[config.mk]
export PLATFORM = asap7
export DESIGN_NAME = adc_pmod
export DESIGN_NICKNAME = d
export VERILOG_FILES = /design/src/rtl/adc_pmod_pkg.sv /design/src/rtl/adc_pmod_shifter.sv /design/src/rtl/adc_pmod.sv
export SDC_FILE = /design/constraint.sdc
export NUM_CORES = 1
export LEC_CHECK = 0
export BUFFER_PORTS_ARGS = -buffer_cell BUFx2_ASAP7_75t_R
export CAP_MARGIN = 0
export CORE_UTILIZATION = 54
export CORNER = TC
export DETAILED_ROUTE_END_ITERATION = 10
export PLACE_DENSITY = 0.85
export SLEW_MARGIN = 25
export SYNTH_ARGS = -nofsm -noshare
export SYNTH_HDL_FRONTEND = slang
export SYNTH_SLANG_ARGS = --single-unit
[constraint.sdc]
# times in ps, capacitances in fF
create_clock -name clk_selected -period 270 [get_ports clk_selected]
set_input_delay 40.5 -clock clk_selected [delete_from_list [all_inputs] [get_ports clk_selected]]
set_output_delay 40.5 -clock clk_selected [all_outputs]
set_load 5 [all_outputs]
[src/rtl/adc_pmod_pkg.sv]
`default_nettype none
// +------------------------------------------------------------------+
// | adc_pmod_pkg: shared types, byte order and sample conversion     |
// | Revision: 1.0                                                    |
// +------------------------------------------------------------------+
package adc_pmod_pkg;

  typedef enum logic [1:0] {
    ST_IDLE    = 2'd0,
    ST_CONVERT = 2'd1,
    ST_PUSH    = 2'd2
  } state_t;

  localparam int c_sample_bits  = 16;
  localparam int c_half_periods = 32;

  // Byte slot order on the FIFO port, same LR layout as the DAC path
  localparam logic [1:0] c_byte_l_lo = 2'd0;
  localparam logic [1:0] c_byte_l_hi = 2'd1;
  localparam logic [1:0] c_byte_r_lo = 2'd2;
  localparam logic [1:0] c_byte_r_hi = 2'd3;

  function automatic logic [15:0] offset_to_twos(input logic [11:0] code);
    return {~code[11], code[10:0], 4'b0000};
  endfunction

  function automatic logic [7:0] select_byte(input logic [1:0]  idx,
                                             input logic [15:0] left,
                                             input logic [15:0] right);
    logic [7:0] result;
    case (idx)
      c_byte_l_lo: result = left[7:0];
      c_byte_l_hi: result = left[15:8];
      c_byte_r_lo: result = right[7:0];
      default:     result = right[15:8];
    endcase
    return result;
  endfunction

endpackage
`default_nettype wire

[src/rtl/adc_pmod_shifter.sv]
`default_nettype none
// +------------------------------------------------------------------+
// | adc_pmod_shifter: dual 16-bit MSB-first capture shift register   |
// | Revision: 1.0                                                    |
// +------------------------------------------------------------------+
module adc_pmod_shifter
  import adc_pmod_pkg::*;
(
  input  logic                     clk_selected,
  input  logic                     reset,
  input  logic                     clear,
  input  logic                     capture,
  input  logic                     sdata0,
  input  logic                     sdata1,
  output logic [c_sample_bits-1:0] word0,
  output logic [c_sample_bits-1:0] word1
);

  always_ff @(posedge clk_selected or posedge reset) begin
    if (reset) begin
      word0 <= '0;
      word1 <= '0;
    end else if (clear) begin
      word0 <= '0;
      word1 <= '0;
    end else if (capture) begin
      word0 <= {word0[c_sample_bits-2:0], sdata0};
      word1 <= {word1[c_sample_bits-2:0], sdata1};
    end
  end

endmodule
`default_nettype wire

[src/rtl/adc_pmod.sv]
`default_nettype none
// +------------------------------------------------------------------+
// | adc_pmod: PMOD-AD1 dual-channel frame sampler feeding byte FIFO  |
// | Revision: 1.0                                                    |
// +------------------------------------------------------------------+
module adc_pmod
  import adc_pmod_pkg::*;
#(
  parameter int CLKDIV_LOG2  = 2,
  parameter int FRAME_CYCLES = 256,
  parameter int QUIET_CYCLES = 4
) (
  input  logic       clk_selected,
  input  logic       reset,
  input  logic       enable,
  output logic       adc_cs_n,
  output logic       adc_sclk,
  input  logic       adc_sdata0,
  input  logic       adc_sdata1,
  output logic [7:0] fifo_data,
  output logic       fifo_write,
  input  logic       fifo_full,
  output logic [7:0] overflow_count
);

  localparam int c_half    = 1 << CLKDIV_LOG2;
  localparam int c_div_w   = (CLKDIV_LOG2 > 0) ? CLKDIV_LOG2 : 1;
  localparam int c_frame_w = (FRAME_CYCLES > 2) ? $clog2(FRAME_CYCLES) : 1;
  localparam logic [c_div_w-1:0]   c_div_last   = c_div_w'(c_half - 1);
  localparam logic [c_frame_w-1:0] c_frame_last = c_frame_w'(FRAME_CYCLES - 1);

  generate
    if (FRAME_CYCLES < c_half_periods * c_half + 4 + QUIET_CYCLES) begin : g_frame_too_short
      $error("adc_pmod: FRAME_CYCLES too small for conversion, push and quiet time");
    end
  endgenerate

  state_t                    r_state;
  logic [c_frame_w-1:0]      r_frame_cnt;
  logic [c_div_w-1:0]        r_div;
  logic [4:0]                r_half;
  logic [1:0]                r_byte;
  logic [c_sample_bits-1:0]  w_word0;
  logic [c_sample_bits-1:0]  w_word1;
  logic [15:0]               w_left;
  logic [15:0]               w_right;
  logic                      w_start;
  logic                      w_capture;
  logic                      w_unused_lead;

  assign w_start   = (r_state == ST_IDLE) && (r_frame_cnt == '0) && enable;
  // The edge that ends a low half-period raises SCLK and samples the data line
  assign w_capture = (r_state == ST_CONVERT) && (r_div == c_div_last) && !adc_sclk;

  adc_pmod_shifter u_shifter (
    .clk_selected (clk_selected),
    .reset        (reset),
    .clear        (w_start),
    .capture      (w_capture),
    .sdata0       (adc_sdata0),
    .sdata1       (adc_sdata1),
    .word0        (w_word0),
    .word1        (w_word1)
  );

  assign w_left        = offset_to_twos(w_word0[11:0]);
  assign w_right       = offset_to_twos(w_word1[11:0]);
  assign w_unused_lead = ^{w_word0[15:12], w_word1[15:12]};

  always_ff @(posedge clk_selected or posedge reset) begin
    if (reset) begin
      r_frame_cnt <= '0;
    end else if (r_frame_cnt == c_frame_last) begin
      r_frame_cnt <= '0;
    end else begin
      r_frame_cnt <= r_frame_cnt + c_frame_w'(1);
    end
  end

  always_ff @(posedge clk_selected or posedge reset) begin
    if (reset) begin
      r_state        <= ST_IDLE;
      adc_cs_n       <= 1'b1;
      adc_sclk       <= 1'b1;
      fifo_write     <= 1'b0;
      fifo_data      <= 8'h00;
      overflow_count <= 8'h00;
      r_div          <= '0;
      r_half         <= 5'd0;
      r_byte         <= 2'd0;
    end else begin
      fifo_write <= 1'b0;
      case (r_state)
        ST_IDLE: begin
          if (w_start) begin
            r_state  <= ST_CONVERT;
            adc_cs_n <= 1'b0;
            adc_sclk <= 1'b0;
            r_div    <= '0;
            r_half   <= 5'd0;
          end
        end
        ST_CONVERT: begin
          if (r_div == c_div_last) begin
            r_div  <= '0;
            r_half <= r_half + 5'd1;
            // Last high half-period done: release the converter in one step
            if (r_half == 5'(c_half_periods - 1)) begin
              adc_cs_n <= 1'b1;
              adc_sclk <= 1'b1;
              r_byte   <= 2'd0;
              r_state  <= ST_PUSH;
            end else begin
              adc_sclk <= ~adc_sclk;
            end
          end else begin
            r_div <= r_div + c_div_w'(1);
          end
        end
        ST_PUSH: begin
          if ((r_byte == 2'd0) && fifo_full) begin
            if (overflow_count != 8'hFF) begin
              overflow_count <= overflow_count + 8'd1;
            end
            r_state <= ST_IDLE;
          end else begin
            fifo_write <= 1'b1;
            fifo_data  <= select_byte(r_byte, w_left, w_right);
            r_byte     <= r_byte + 2'd1;
            if (r_byte == 2'd3) begin
              r_state <= ST_IDLE;
            end
          end
        end
        default: r_state <= ST_IDLE;
      endcase
    end
  end

endmodule
`default_nettype wire

* After elaboration in Yosys (flattened, before gate mapping)
Cells that the tools add are included.
** Cells by class
- Add/subtract/negate cells :: 5
- Multipliers :: 0
- Divide/modulo/power cells :: 0
- Order comparisons :: 0
- Equal/unequal tests :: 14
- Shift-type cells :: 0
- Mux-type cells :: 31
- Bitwise gates (word level) :: 4
- Reductions and logical operators :: 19
** Operator list (number)
- 12-bit two-way mux :: 4
- 8-bit case mux with 3 select lines :: 1
- 2-bit two-way mux :: 10
- 8-bit by 1-bit adder with 8-bit output (second input constant) :: 2
- 4-bit AND reduction :: 3
- 5-bit two-way mux :: 2
- 5-bit case mux with 2 select lines :: 1
- 2-bit == test (second input constant) :: 4
- 8-bit == test (second input constant) :: 1
- 8-bit logical NOT :: 1
- 8-bit two-way mux :: 1
- 8-bit != test (second input constant) :: 1
- 2-bit case mux with 2 select lines :: 2
- 1-bit two-way mux :: 7
- 2-bit by 1-bit != test with 1-bit output (second input constant) :: 3
- 2-bit case mux with 3 select lines :: 1
- 3-bit AND reduction :: 2
- 2-bit nonzero test :: 3
- 5-bit by 1-bit adder with 5-bit output (second input constant) :: 1
- 5-bit == test (second input constant) :: 1
- 1-bit logical AND :: 5
- 2-bit by 1-bit adder with 2-bit output (second input constant) :: 2
- 2-bit by 1-bit == test with 1-bit output (second input constant) :: 2
- 2-bit logical NOT :: 2
- other kinds (6) :: 11
** Storage, ports and cells
- Register bits after elaboration :: 62
- Bits in latches :: 0
- Bits in writable memories :: 0
- Bits in read-only memories :: 0
- Input port bits :: 6
- Logic and storage cells :: 85
- Memories :: 0

* Logic depth before layout (Yosys ltp)
Gate-level depths: netlist (run 1).
- Word-level depth :: 5
- Mapped depth :: 7

* Cells and area by module
Synthesis (run 1) repeated with hierarchy kept, for this count alone.
** Unflattened totals
- Cells, all modules :: 356
- Area total of the unflattened synthesis :: 52.036 um2
** By module, submodules not included
- adc_pmod :: times used 1, cells each 213, area an instance 30.283 um2, seq. area each 14.405 um2
- adc_pmod_shifter :: times used 1, cells each 143, area an instance 21.753 um2, seq. area each 12.131 um2

* Least setup slack after synthesis (run 1)
Ideal clock, no wire load.
- Path kind :: register -> register
- Start :: reg adc_sclk
- End :: reg u_shifter.word0[11]
- Library setup time :: 19.6 ps
- Arrival :: 218.8 ps
- Data required time :: 250.4 ps
- Path slack :: 31.6 ps
- Stages on the path, launching flop included :: 7
- Buffers on the path :: 2
- Cell sequence :: DFFASRHQNx1 -> INVx2 -> OR5x1 -> BUFx6f -> BUFx6f -> NAND2x1 -> OA211x2
** On the way
- Longest elaborated chain between the ends :: 3
** RTL lines
- from (decl) :: RTL line adc_pmod.sv:17 : output logic adc_sclk,
- from (signal assigned) :: RTL line adc_pmod.sv:114 : adc_sclk <= ~adc_sclk;
- 1-bit logical NOT :: RTL line adc_pmod.sv:53 : assign w_capture = (r_state == ST_CONVERT) && (r_div == c_div_last) && !adc_sclk;
- 1-bit logical AND :: RTL line adc_pmod.sv:53
- 2-bit nonzero test (no source line)
- to (signal assigned) :: RTL line adc_pmod_shifter.sv:27 : word0 <= {word0[c_sample_bits-2:0], sdata0};
- to (decl) :: RTL line adc_pmod_shifter.sv:15 : output logic [c_sample_bits-1:0] word0,
No other way between the ends.
A chain may end at the register's enable or synchronous reset.

* Worst setup path after layout (run 1)
- Start :: reg r_state[1]
- End :: reg overflow_count[1]
** On the way
- Longest elaborated chain between the ends :: 2
** RTL lines
- from (decl) :: RTL line adc_pmod.sv:38 : state_t r_state;
- from (signal assigned) :: RTL line adc_pmod.sv:82 : r_state <= ST_IDLE;
- from (signal assigned) :: RTL line adc_pmod.sv:96 : r_state <= ST_CONVERT;
- from (signal assigned) :: RTL line adc_pmod.sv:112 : r_state <= ST_PUSH;
- 2-bit == test :: RTL line adc_pmod.sv:93 : case (r_state)
- 3-bit AND reduction (no source line)
- to (signal assigned) :: RTL line adc_pmod.sv:123 : overflow_count <= overflow_count + 8'd1;
- to (decl) :: RTL line adc_pmod.sv:23 : output logic [7:0] overflow_count
No other way between the ends.

==> results of run 1 <==
metal layers:
layer	track usage	up-vias	part of all wire
M1	-	1163	-
M4	0.0271	17	0.11
M3	0.166	195	0.50
M6	0	0	0
M7	0	-	0
M5	0.0238	0	0.020
M2	0.189	1738	0.37
power by group through the flow:
stage | registers (mW) | logic [mW] | clock network, mW
CTS | 0.388 | 0.221 | 0.187
floorplan | 0.386 | 0.201 | 0
global route | 0.393 | 0.232 | 0.196
global placement | 0.395 | 0.215 | 0
finish | 0.388 | 0.221 | 0.185
detailed placement | 0.396 | 0.219 | 0
area by class of cell:
type | count | area [um2] | share of cell area
inverters | 46 | 2.10 | 0.0389
multi-input cells | 180 | 18.9 | 0.350
flip-flops and latches | 62 | 23.5 | 0.435
tie cells | 62 | 2.71 | 0.0502
well taps | 66 | 1.92 | 0.0356
clock inverters | 4 | 0.321 | 0.00594
clock buffers | 12 | 1.24 | 0.0229
repair buffers | 41 | 3.32 | 0.0615
kinds of logic (layout without fill, tap and decap cells):
family	Yosys count	in the layout	share of synthesized area
and+or+nand+nor	99	99	0.204
buffers and inverters	62	103	0.0828
other	1	62	0.000945
xor gates and xnor gates	7	7	0.0243
AOI/OAI and AO/OA	74	74	0.180
DFF	62	62	0.508
flip-flops by register name, summed over array words and instances, names as in the netlist, 2 cells and up:
name	cells
r_byte	2
fifo_data	8
u_shifter.word0	12
r_state	2
r_div	2
overflow_count	8
r_half	5
r_frame_cnt	8
u_shifter.word1	12
path summary, 6_finish.rpt:
kind                                       to  slack, ps  depth (start not counted)
setup / recovery            overflow_count[1]         22                          5
hold / removal             u_shifter.word0[0]          6                          2
setup reg to reg            overflow_count[1]         22                          5
max in group asynchronous           r_byte[0]        180                          5
min in group asynchronous          r_state[0]          8                          4
hold reg to reg             overflow_count[7]         59                          1
cells in the mapped netlist, types with 6 or more instances:
master       number  area share
DFFASRHQNx1      62        0.51
INVx1            42       0.040
NAND2x1          41       0.077
OA211x2          32       0.081
AO21x1           15       0.028
OR3x1            12       0.023
AND3x1           11       0.021
OA21x2           11       0.024
AND2x2            9       0.017
BUFx6f            7       0.022
OR4x1             7       0.015
BUFx2             6      0.0094
critical path: cells and delay by family, from the launching register on:
family                 cells  cell delay, ps
buffers and inverters      2              40
XOR/XNOR                   1              25
AND/OR/NAND/NOR            2              82
flip-flops                 1              81
cells in the final DEF, fill, tap and decap left out:
cell	synthesis	layout
AND2x2	9	9
AND3x1	11	11
AND4x1	3	3
AND5x1	1	1
AO21x1	15	15
AO221x1	1	1
AO22x1	1	1
AO32x1	2	2
AOI211x1	1	1
AOI22x1	2	2
BUFx10	0	2
BUFx2	6	35
BUFx3	2	13
BUFx6f	7	2
BUFx8	0	1
DFFASRHQNx1	62	62
INVx1	42	41
INVx2	3	4
INVx3	1	3
INVx4	0	2
NAND2x1	41	41
NAND3x1	1	1
NAND3x2	2	2
NOR2x1	5	5
NOR3x1	1	1
OA211x2	32	32
OA21x2	11	11
OA222x2	1	1
OA22x2	1	1
OAI21x1	5	5
OAI22x1	2	2
OR2x2	4	4
OR3x1	12	12
OR4x1	7	7
OR5x1	2	2
TIEHIx1	1	62
XNOR2x2	2	2
XOR2x2	5	5
through the flow:
| step | power (mW) | instance area [um2] |
|---|---|---|
| floorplan | 0.588 | 49.0 |
| global placement | 0.610 | 52.3 |
| detailed placement | 0.615 | 52.3 |
| CTS | 0.795 | 54.0 |
| global route | 0.821 | 54.0 |
| finish | 0.795 | 54.0 |
==> results.ini, run 1 <==
[run_status]
status = finished, final reports clean

[logic_synthesis]
synth_area_um2 = 46.3
ys_seq_area_frac = 0.508
synthCells = 305
syn-mean-instance-area_um2 = 0.152
synthFlopType = DFFASRHQNx1
async_flop_share = 1.00
yosys_register_bits = 62
ys_types = 36
ys_warn_count = 1

[routing]
drc = 0
drt_wl_total_um = 783
drt_pass1_iterations = 4
ant_nets = 0
drt-initial-drc-count = 96
routed_via_density = 6.58
m2_length_um = 289
avgRoutedWirePerCell_um = 1.66
wl_m4_um = 83
via_count = 3113
dr_wl_m3_um = 393

[floorplanning]
rows = 33
die_x_um = 11.3
die-height_um = 11.3
io_pins = 25
dieArea_um2 = 127
start_util = 0.566
coreArea_um2 = 81.8

[global_route]
grt_pass1_wl_um = 1350
grt-ovfl-total = 0
grt_usage = 0.0827
grt_max_degree = 31
grt_pass1_vias = 2958

[sta]
rsz0062_at_grt = false
worstMarginPinSlew_ps = 87.1
fin_skew_ps = 6.94
relSlewSlack = 0.728
hold_ws_ps = 5.77
finalCritPeriodShare = 0.917
setup_violations = 0
min_period_ps = 248
hold_viol = 0
drv_slew = 0
setup_slack_ps = 22.4
tns_ps = 0
max_clock_freq_ghz = 4.04

[worst_setup_path]
worstSetupEndpointType = register
crit_arrival_ps = 292
critPathMaxFanout = 5
crit_path_start = r_state[1]
critPathMaxStageDelay_ps = 81
critical_path.slowest_cell = DFFASRHQNx1
crit_required_ps = 314
path_class = reg2reg
crit_path_start_kind = register
reg2reg_from = r_state[1]
crit_path_cell_trace = INVx2, BUFx3, AND5x1, AND3x1, XNOR2x2

[power]
clock_power_share = 0.233
p_sw_uw = 269
swShare = 0.338
p_leak_nw = 39.3
power_frac_comb = 0.279
power_density_nw_per_um2 = 14700
peakVddDrop_mv = 4.37
seqPwrFrac = 0.488
p_int_uw = 526

[placed_design]
dp_cells = 455
io_buffers = 24
place_hpwl_um = 566
preCtsSetupSlack_ps = 28.4
gp_congestion = 0.519

[min_path]
hold_path.class = in2reg
worstHoldStart = adc_sdata0

[clocking]
cts_tree = built
postCtsSetupRepairBufs = 0
post_cts_resized = 0
cts.path.max_buffers = 2
cts_root_buffer = BUFx2
numCtsBuffers = 9
clk_pin_slew_ps = 34
clock-sinks = 62
postCtsHoldBufs = 2
cts-htree-levels = 3
clock_latency_ps = 64

[final_layout]
fin_util = 0.661
drive_above_1_share = 0.317
area_growth_syn_to_layout_pct = 16.7
num_antenna_cells = 0
n_fill_cell = 425
nets = 408
instances_no_fill = 473

[run]
maxCapViolations = 0

No activity file was read; power rests on OpenSTA's default activity.
==> run 2: changes to the inputs <==
--- a/config.mk
+++ b/config.mk
@@ -5,13 +5,17 @@
 export SDC_FILE = /design/constraint.sdc
 export NUM_CORES = 1
 export LEC_CHECK = 0
+export ABC_CLOCK_PERIOD_IN_PS = 270
 export BUFFER_PORTS_ARGS = -buffer_cell BUFx2_ASAP7_75t_R
 export CAP_MARGIN = 0
-export CORE_UTILIZATION = 54
+export CORE_UTILIZATION = 55
 export CORNER = TC
 export DETAILED_ROUTE_END_ITERATION = 10
-export PLACE_DENSITY = 0.85
+export PLACE_DENSITY = 0.86
+export SKIP_CTS_REPAIR_TIMING = 1
 export SLEW_MARGIN = 25
 export SYNTH_ARGS = -nofsm -noshare
 export SYNTH_HDL_FRONTEND = slang
+export SYNTH_HIERARCHICAL = 1
+export SYNTH_MINIMUM_KEEP_SIZE = 0
 export SYNTH_SLANG_ARGS = --single-unit
==> run 2 against run 1 <==
Clock power down 9%. Non-clock buffer count up 5. Hold slack better by 5.2 ps. Power down 40%. Flip-flop and latch count unchanged. Global-route usage about the same. Count of clock-buffer cells in the layout down 2. Synthesized cell count up 6.2%. Utilization up 1.0 points. Largest cell class unchanged.
==> results.ini, run 2 <==
[clocking]
clk_pin_slew_ps = 36  ; about the same
clock_latency_ps = 64  ; about the same
clock-sinks = 62  ; unchanged
cts_tree = built
cts_root_buffer = BUFx2
numCtsBuffers = 9  ; unchanged
cts-htree-levels = 3  ; unchanged
cts.path.max_buffers = 2  ; unchanged

[placed_design]
place_area_um2 = 53.4  ; +2.0%
gp_congestion = 0.531  ; +2.2%
io_buffers = 24  ; unchanged
place_hpwl_um = 605  ; +6.9%

[routing]
ant_nets = 0  ; unchanged
m2_length_um = 283  ; -2.1%
drt_wl_total_um = 803  ; +2.6%
routed_via_density = 6.45  ; -2.0%
wl_m4_um = 79  ; -4.8%
via_count = 3198  ; +2.7%
drt-initial-drc-count = 120  ; +25%
avgRoutedWirePerCell_um = 1.62  ; -2.2%
drc = 0  ; unchanged
drt_pass1_iterations = 4  ; unchanged
dr_wl_m3_um = 419  ; +6.6%

[worst_setup_path]
worstSetupEndpointType = register
crit_required_ps = 318  ; +4 ps
crit_arrival_ps = 306  ; +14 ps
crit_path_start_kind = register
path_class = reg2reg
critPathMaxFanout = 6  ; +1

[sta]
rsz0062_at_grt = false
fin_skew_ps = 6.99  ; +0.0419 ps
relSlewSlack = 0.375  ; -0.353
hold_viol = 0  ; unchanged
worstMarginPinSlew_ps = 200  ; +113 ps
finalCritPeriodShare = 0.955  ; +0.0383
setup_violations = 0  ; unchanged
drv_slew = 0  ; unchanged
max_clock_freq_ghz = 3.88  ; -4.0%
tns_ps = 0  ; unchanged
min_period_ps = 258  ; +10.3 ps

[floorplanning]
die-height_um = 11.2  ; -0.11%
coreArea_um2 = 81.8  ; unchanged
rows = 33  ; unchanged
die_x_um = 11.2  ; -0.11%
io_pins = 25  ; unchanged
start_util = 0.575  ; +0.00891
dieArea_um2 = 126  ; -0.21%

[power]
power_density_nw_per_um2 = 8740  ; -41%
peakVddDrop_mv = 3.37  ; -23%
p_leak_nw = 45.7  ; +16%
finalPower_uw = 479  ; -40%

[final_layout]
top_regs = u_shifter/word0 (12), u_shifter/word1 (12)
nets = 431  ; +5.6%
multi_input_area_um2 = 18.7  ; -0.85%
num_antenna_cells = 0  ; unchanged
final_area_um2 = 54.9  ; +1.5%
area_growth_syn_to_layout_pct = 16.7  ; about the same
fin_util = 0.671  ; +0.00998
layout_common_cells = DFFASRHQNx1, TIEHIx1, INVx1
drive_above_1_share = 0.312  ; -0.00533
n_fill_cell = 392  ; -7.8%
regArea_um2 = 23.5  ; unchanged

[logic_synthesis]
synth_area_um2 = 47.0  ; +1.6%
synthCells = 324  ; +6.2%
ys_warn_count = 33  ; +32
syn-mean-instance-area_um2 = 0.145  ; -4.4%

[global_route]
grt_max_degree = 34  ; +9.7%
grt_pass1_vias = 3037  ; +2.7%
grt_usage = 0.0823  ; -0.000372
grt_pass1_wl_um = 1340  ; -0.59%
grt-ovfl-total = 0  ; unchanged

[run_status]
status = finished, final reports clean

[min_path]
hold_path.class = in2reg

[run]
maxCapViolations = 0  ; unchanged

[run 2: worst paths after layout]
kind	slack [ps]	from	depth (start not counted)	to
worst min-delay path	11	adc_sdata0	3	u_shifter/word0[0]
max in group asynchronous	189	reset	3	u_shifter/word0[3]
min in group asynchronous	16	reset	4	fifo_data[7]
worst max register to register	12	r_state[1]	5	overflow_count[1]
worst min register to register	64	overflow_count[7]	1	overflow_count[7]
worst max-delay path	12	r_state[1]	5	overflow_count[1]
[run 2: metrics by stage]
stage / hold WS, ps / std cells / setup WS [ps]
after CTS: -0.913 / 495 / 14.3
after floorplan: 57.4 / 384 / 2.42
after global placement: 63.8 / 479 / 26.1
after detailed placement: 65.9 / 479 / 21.7
final: 11.0 / 496 / 12.1
after global routing: 5.01 / 496 / 6.13
[run 2: area by class of cell]
class | instances | share of cell area
multi-input combinational | 181 | 0.342
inverter | 63 | 0.0510
tie | 62 | 0.0494
clock buffer | 10 | 0.0152
clock inverter | 6 | 0.0101
sequential | 62 | 0.428
tap | 66 | 0.0351
timing repair buffer | 46 | 0.0688
[run 2: metal layers]
| metal | GRT usage | vias to the layer above | share of wire |
|---|---|---|---|
| M6 | 0 | 0 | 0 |
| M2 | 0.180 | 1755 | 0.35 |
| M5 | 0.0292 | 0 | 0.026 |
| M1 | - | 1207 | - |
| M4 | 0.0239 | 26 | 0.098 |
| M7 | 0 | - | 0 |
| M3 | 0.171 | 210 | 0.52 |
[run 2: report_power, final]
group / internal (mW) / total [mW] / switching [mW] / leakage, nW
clock network: 0.0575 / 0.169 / 0.111 / 1.52
logic: 0.0444 / 0.116 / 0.0712 / 34.4
registers: 0.186 / 0.195 / 0.00887 / 9.81
[run 2: critical path, cell delays in order, from the launching register on]
cell and delay, ps:
DFFASRHQNx1 80, BUFx3 33, INVx1 19, AND3x1 44, AND3x1 38, XNOR2x2 27
==> run 3: changes to the inputs <==
--- a/config.mk
+++ b/config.mk
@@ -8,10 +8,10 @@
 export ABC_CLOCK_PERIOD_IN_PS = 270
 export BUFFER_PORTS_ARGS = -buffer_cell BUFx2_ASAP7_75t_R
 export CAP_MARGIN = 0
-export CORE_UTILIZATION = 55
+export CORE_UTILIZATION = 45
 export CORNER = TC
 export DETAILED_ROUTE_END_ITERATION = 10
-export PLACE_DENSITY = 0.86
+export PLACE_DENSITY = 0.74
 export SKIP_CTS_REPAIR_TIMING = 1
 export SLEW_MARGIN = 25
 export SYNTH_ARGS = -nofsm -noshare
==> run 3 against run 2 <==
Final cell count rose by 2.2%. Global-route usage fell by 1.5 points. Hold slack got worse by 2.9 ps. Critical path depth did not move. Final area rose by 1.7%. Critical endpoint unchanged.
==> results.ini, run 3 (synthesized netlist as in run 2, its figures left out) <==
[run_status]
status = finished, final reports clean

[clocking]
numCtsBuffers = 9  ; unchanged
cts-htree-levels = 3  ; unchanged
cts.path.max_buffers = 2  ; unchanged
clock_latency_ps = 64  ; about the same
cts_tree = built
clock-sinks = 62  ; unchanged
cts_root_buffer = BUFx2
clk_pin_slew_ps = 33  ; -3 ps

[sta]
max_clock_freq_ghz = 3.92  ; +1.2%
worstMarginPinSlew_ps = 111  ; -88.9 ps
hold_viol = 0  ; unchanged
fin_skew_ps = 5.53  ; -1.45 ps
relSlewSlack = 0.653  ; +0.278
setup_violations = 0  ; unchanged
hold_ws_ps = 8.10  ; -2.88 ps
finalCritPeriodShare = 0.944  ; -0.0113
tns_ps = 0  ; unchanged
drv_slew = 0  ; unchanged
rsz0062_at_grt = false
min_period_ps = 255  ; -3.04 ps

[routing]
avgRoutedWirePerCell_um = 1.51  ; -6.6%
m2_length_um = 294  ; +3.9%
drt-initial-drc-count = 54  ; -55%
drc = 0  ; unchanged
drt_wl_total_um = 767  ; -4.5%
wl_m4_um = 77  ; -2.5%
via_count = 3164  ; -1.1%
routed.top_layer = M5
routed_via_density = 6.24  ; -3.2%
dr_wl_m3_um = 379  ; -9.5%
drt_pass1_iterations = 4  ; unchanged
ant_nets = 0  ; unchanged

[worst_setup_path]
crit_path_start = r_state[1]
critPathCapture = overflow_count[1]
rr_worst_depth = 5  ; unchanged
rrSetupSlack_ps = 15  ; +3 ps
critPathMaxFanout = 6  ; unchanged
reg2reg_from = r_state[1]
crit_arrival_ps = 301  ; -6 ps
crit_required_ps = 316  ; -2 ps
worstSetupEndpointType = register
reg2reg_to = overflow_count[1]
path_class = reg2reg
crit_path_start_kind = register

[floorplanning]
start_util = 0.464  ; -0.111
coreArea_um2 = 101  ; +24%
dieArea_um2 = 149  ; +18%
die_x_um = 12.2  ; +8.7%
io_pins = 25  ; unchanged
die-height_um = 12.2  ; +8.7%
rows = 37  ; +12%

[global_route]
grt_pass1_vias = 2884  ; -5.0%
grt_usage = 0.0674  ; -0.0149
grt-ovfl-total = 0  ; unchanged
grt_pass1_wl_um = 1320  ; -1.6%
grt_max_degree = 25  ; -26%

[placed_design]
place_hpwl_um = 585  ; -3.3%
gp_congestion = 0.565  ; +6.4%
io_buffers = 24  ; unchanged

[power]
p_int_uw = 328  ; +14%
power_density_nw_per_um2 = 9130  ; +4.5%
finalPower_uw = 509  ; +6.3%
clock_power_share = 0.391  ; +0.039
swShare = 0.356  ; -0.0438
p_leak_nw = 47.2  ; +3.2%
seqPwrFrac = 0.382  ; -0.024
p_sw_uw = 181  ; -5.4%
power_frac_comb = 0.227  ; -0.014
peakVddDrop_mv = 4.62  ; +37%

[final_layout]
fin_util = 0.550  ; -0.121
drive_above_1_share = 0.316  ; +0.00477
num_antenna_cells = 0  ; unchanged
area_growth_syn_to_layout_pct = 18.6
layout_common_cells = DFFASRHQNx1, TIEHIx1, INVx1
multi_input_area_um2 = 18.7  ; unchanged
n_fill_cell = 502  ; +28%
top_regs = u_shifter/word0 (12), u_shifter/word1 (12)
nets = 434  ; +0.70%
regArea_um2 = 23.5  ; unchanged

[run]
maxCapViolations = 0  ; unchanged

[min_path]
hold_path.class = in2async

## run 3: power groups by stage
stage	Sequential [mW]	Clock, mW	Combinational [mW]
global route	0.195	0.211	0.122
global placement	0.201	0	0.114
floorplan	0.201	0	0.0912
detailed placement	0.201	0	0.115
CTS	0.195	0.200	0.115
finish	0.195	0.199	0.115
## run 3: through the flow
step,area (um2),worst slack [ps],cells
5_1_grt,55.8,8.15,507
3_5_place_dp,54.0,22.9,490
4_1_cts,55.7,16.4,506
2_1_floorplan,49.7,2.42,384
3_3_place_gp,54.0,25.5,490
6_report,55.8,15.2,507
## run 3: worst min-delay path by stage
stage | to | startpoint | depth (start not counted) | slack (ps)
3_5_place_dp | overflow_count[7] | overflow_count[7] | 1 | 64
5_1_grt | r_half[1] | reset | 3 | 5
3_3_place_gp | overflow_count[7] | overflow_count[7] | 1 | 64
4_1_cts | r_half[2] | reset | 2 | -9
6_report | r_half[3] | reset | 3 | 8
2_1_floorplan | r_frame_cnt[0] | r_frame_cnt[0] | 0 | 57
## run 3: metal layers
metal	track usage	vias up
M3	0.129	170
M6	0	0
M5	0.0216	0
M4	0.0195	21
M2	0.162	1760
M1	-	1213
M7	0	-
## run 3: worst max-delay path, stage by stage (launching register included)
cell	delay [ps]
DFFASRHQNx1	79
BUFx3	33
INVx1	18
AND3x1	42
AND3x1	37
XNOR2x2	27
## run 3: area by class of cell
class,count,area share
multi-input combinational,181,0.336
clock buffer,13,0.0259
sequential,62,0.421
tap,74,0.0387
inverter,63,0.0502
clock inverter,3,0.00470
timing repair buffer,49,0.0745
tie,62,0.0486
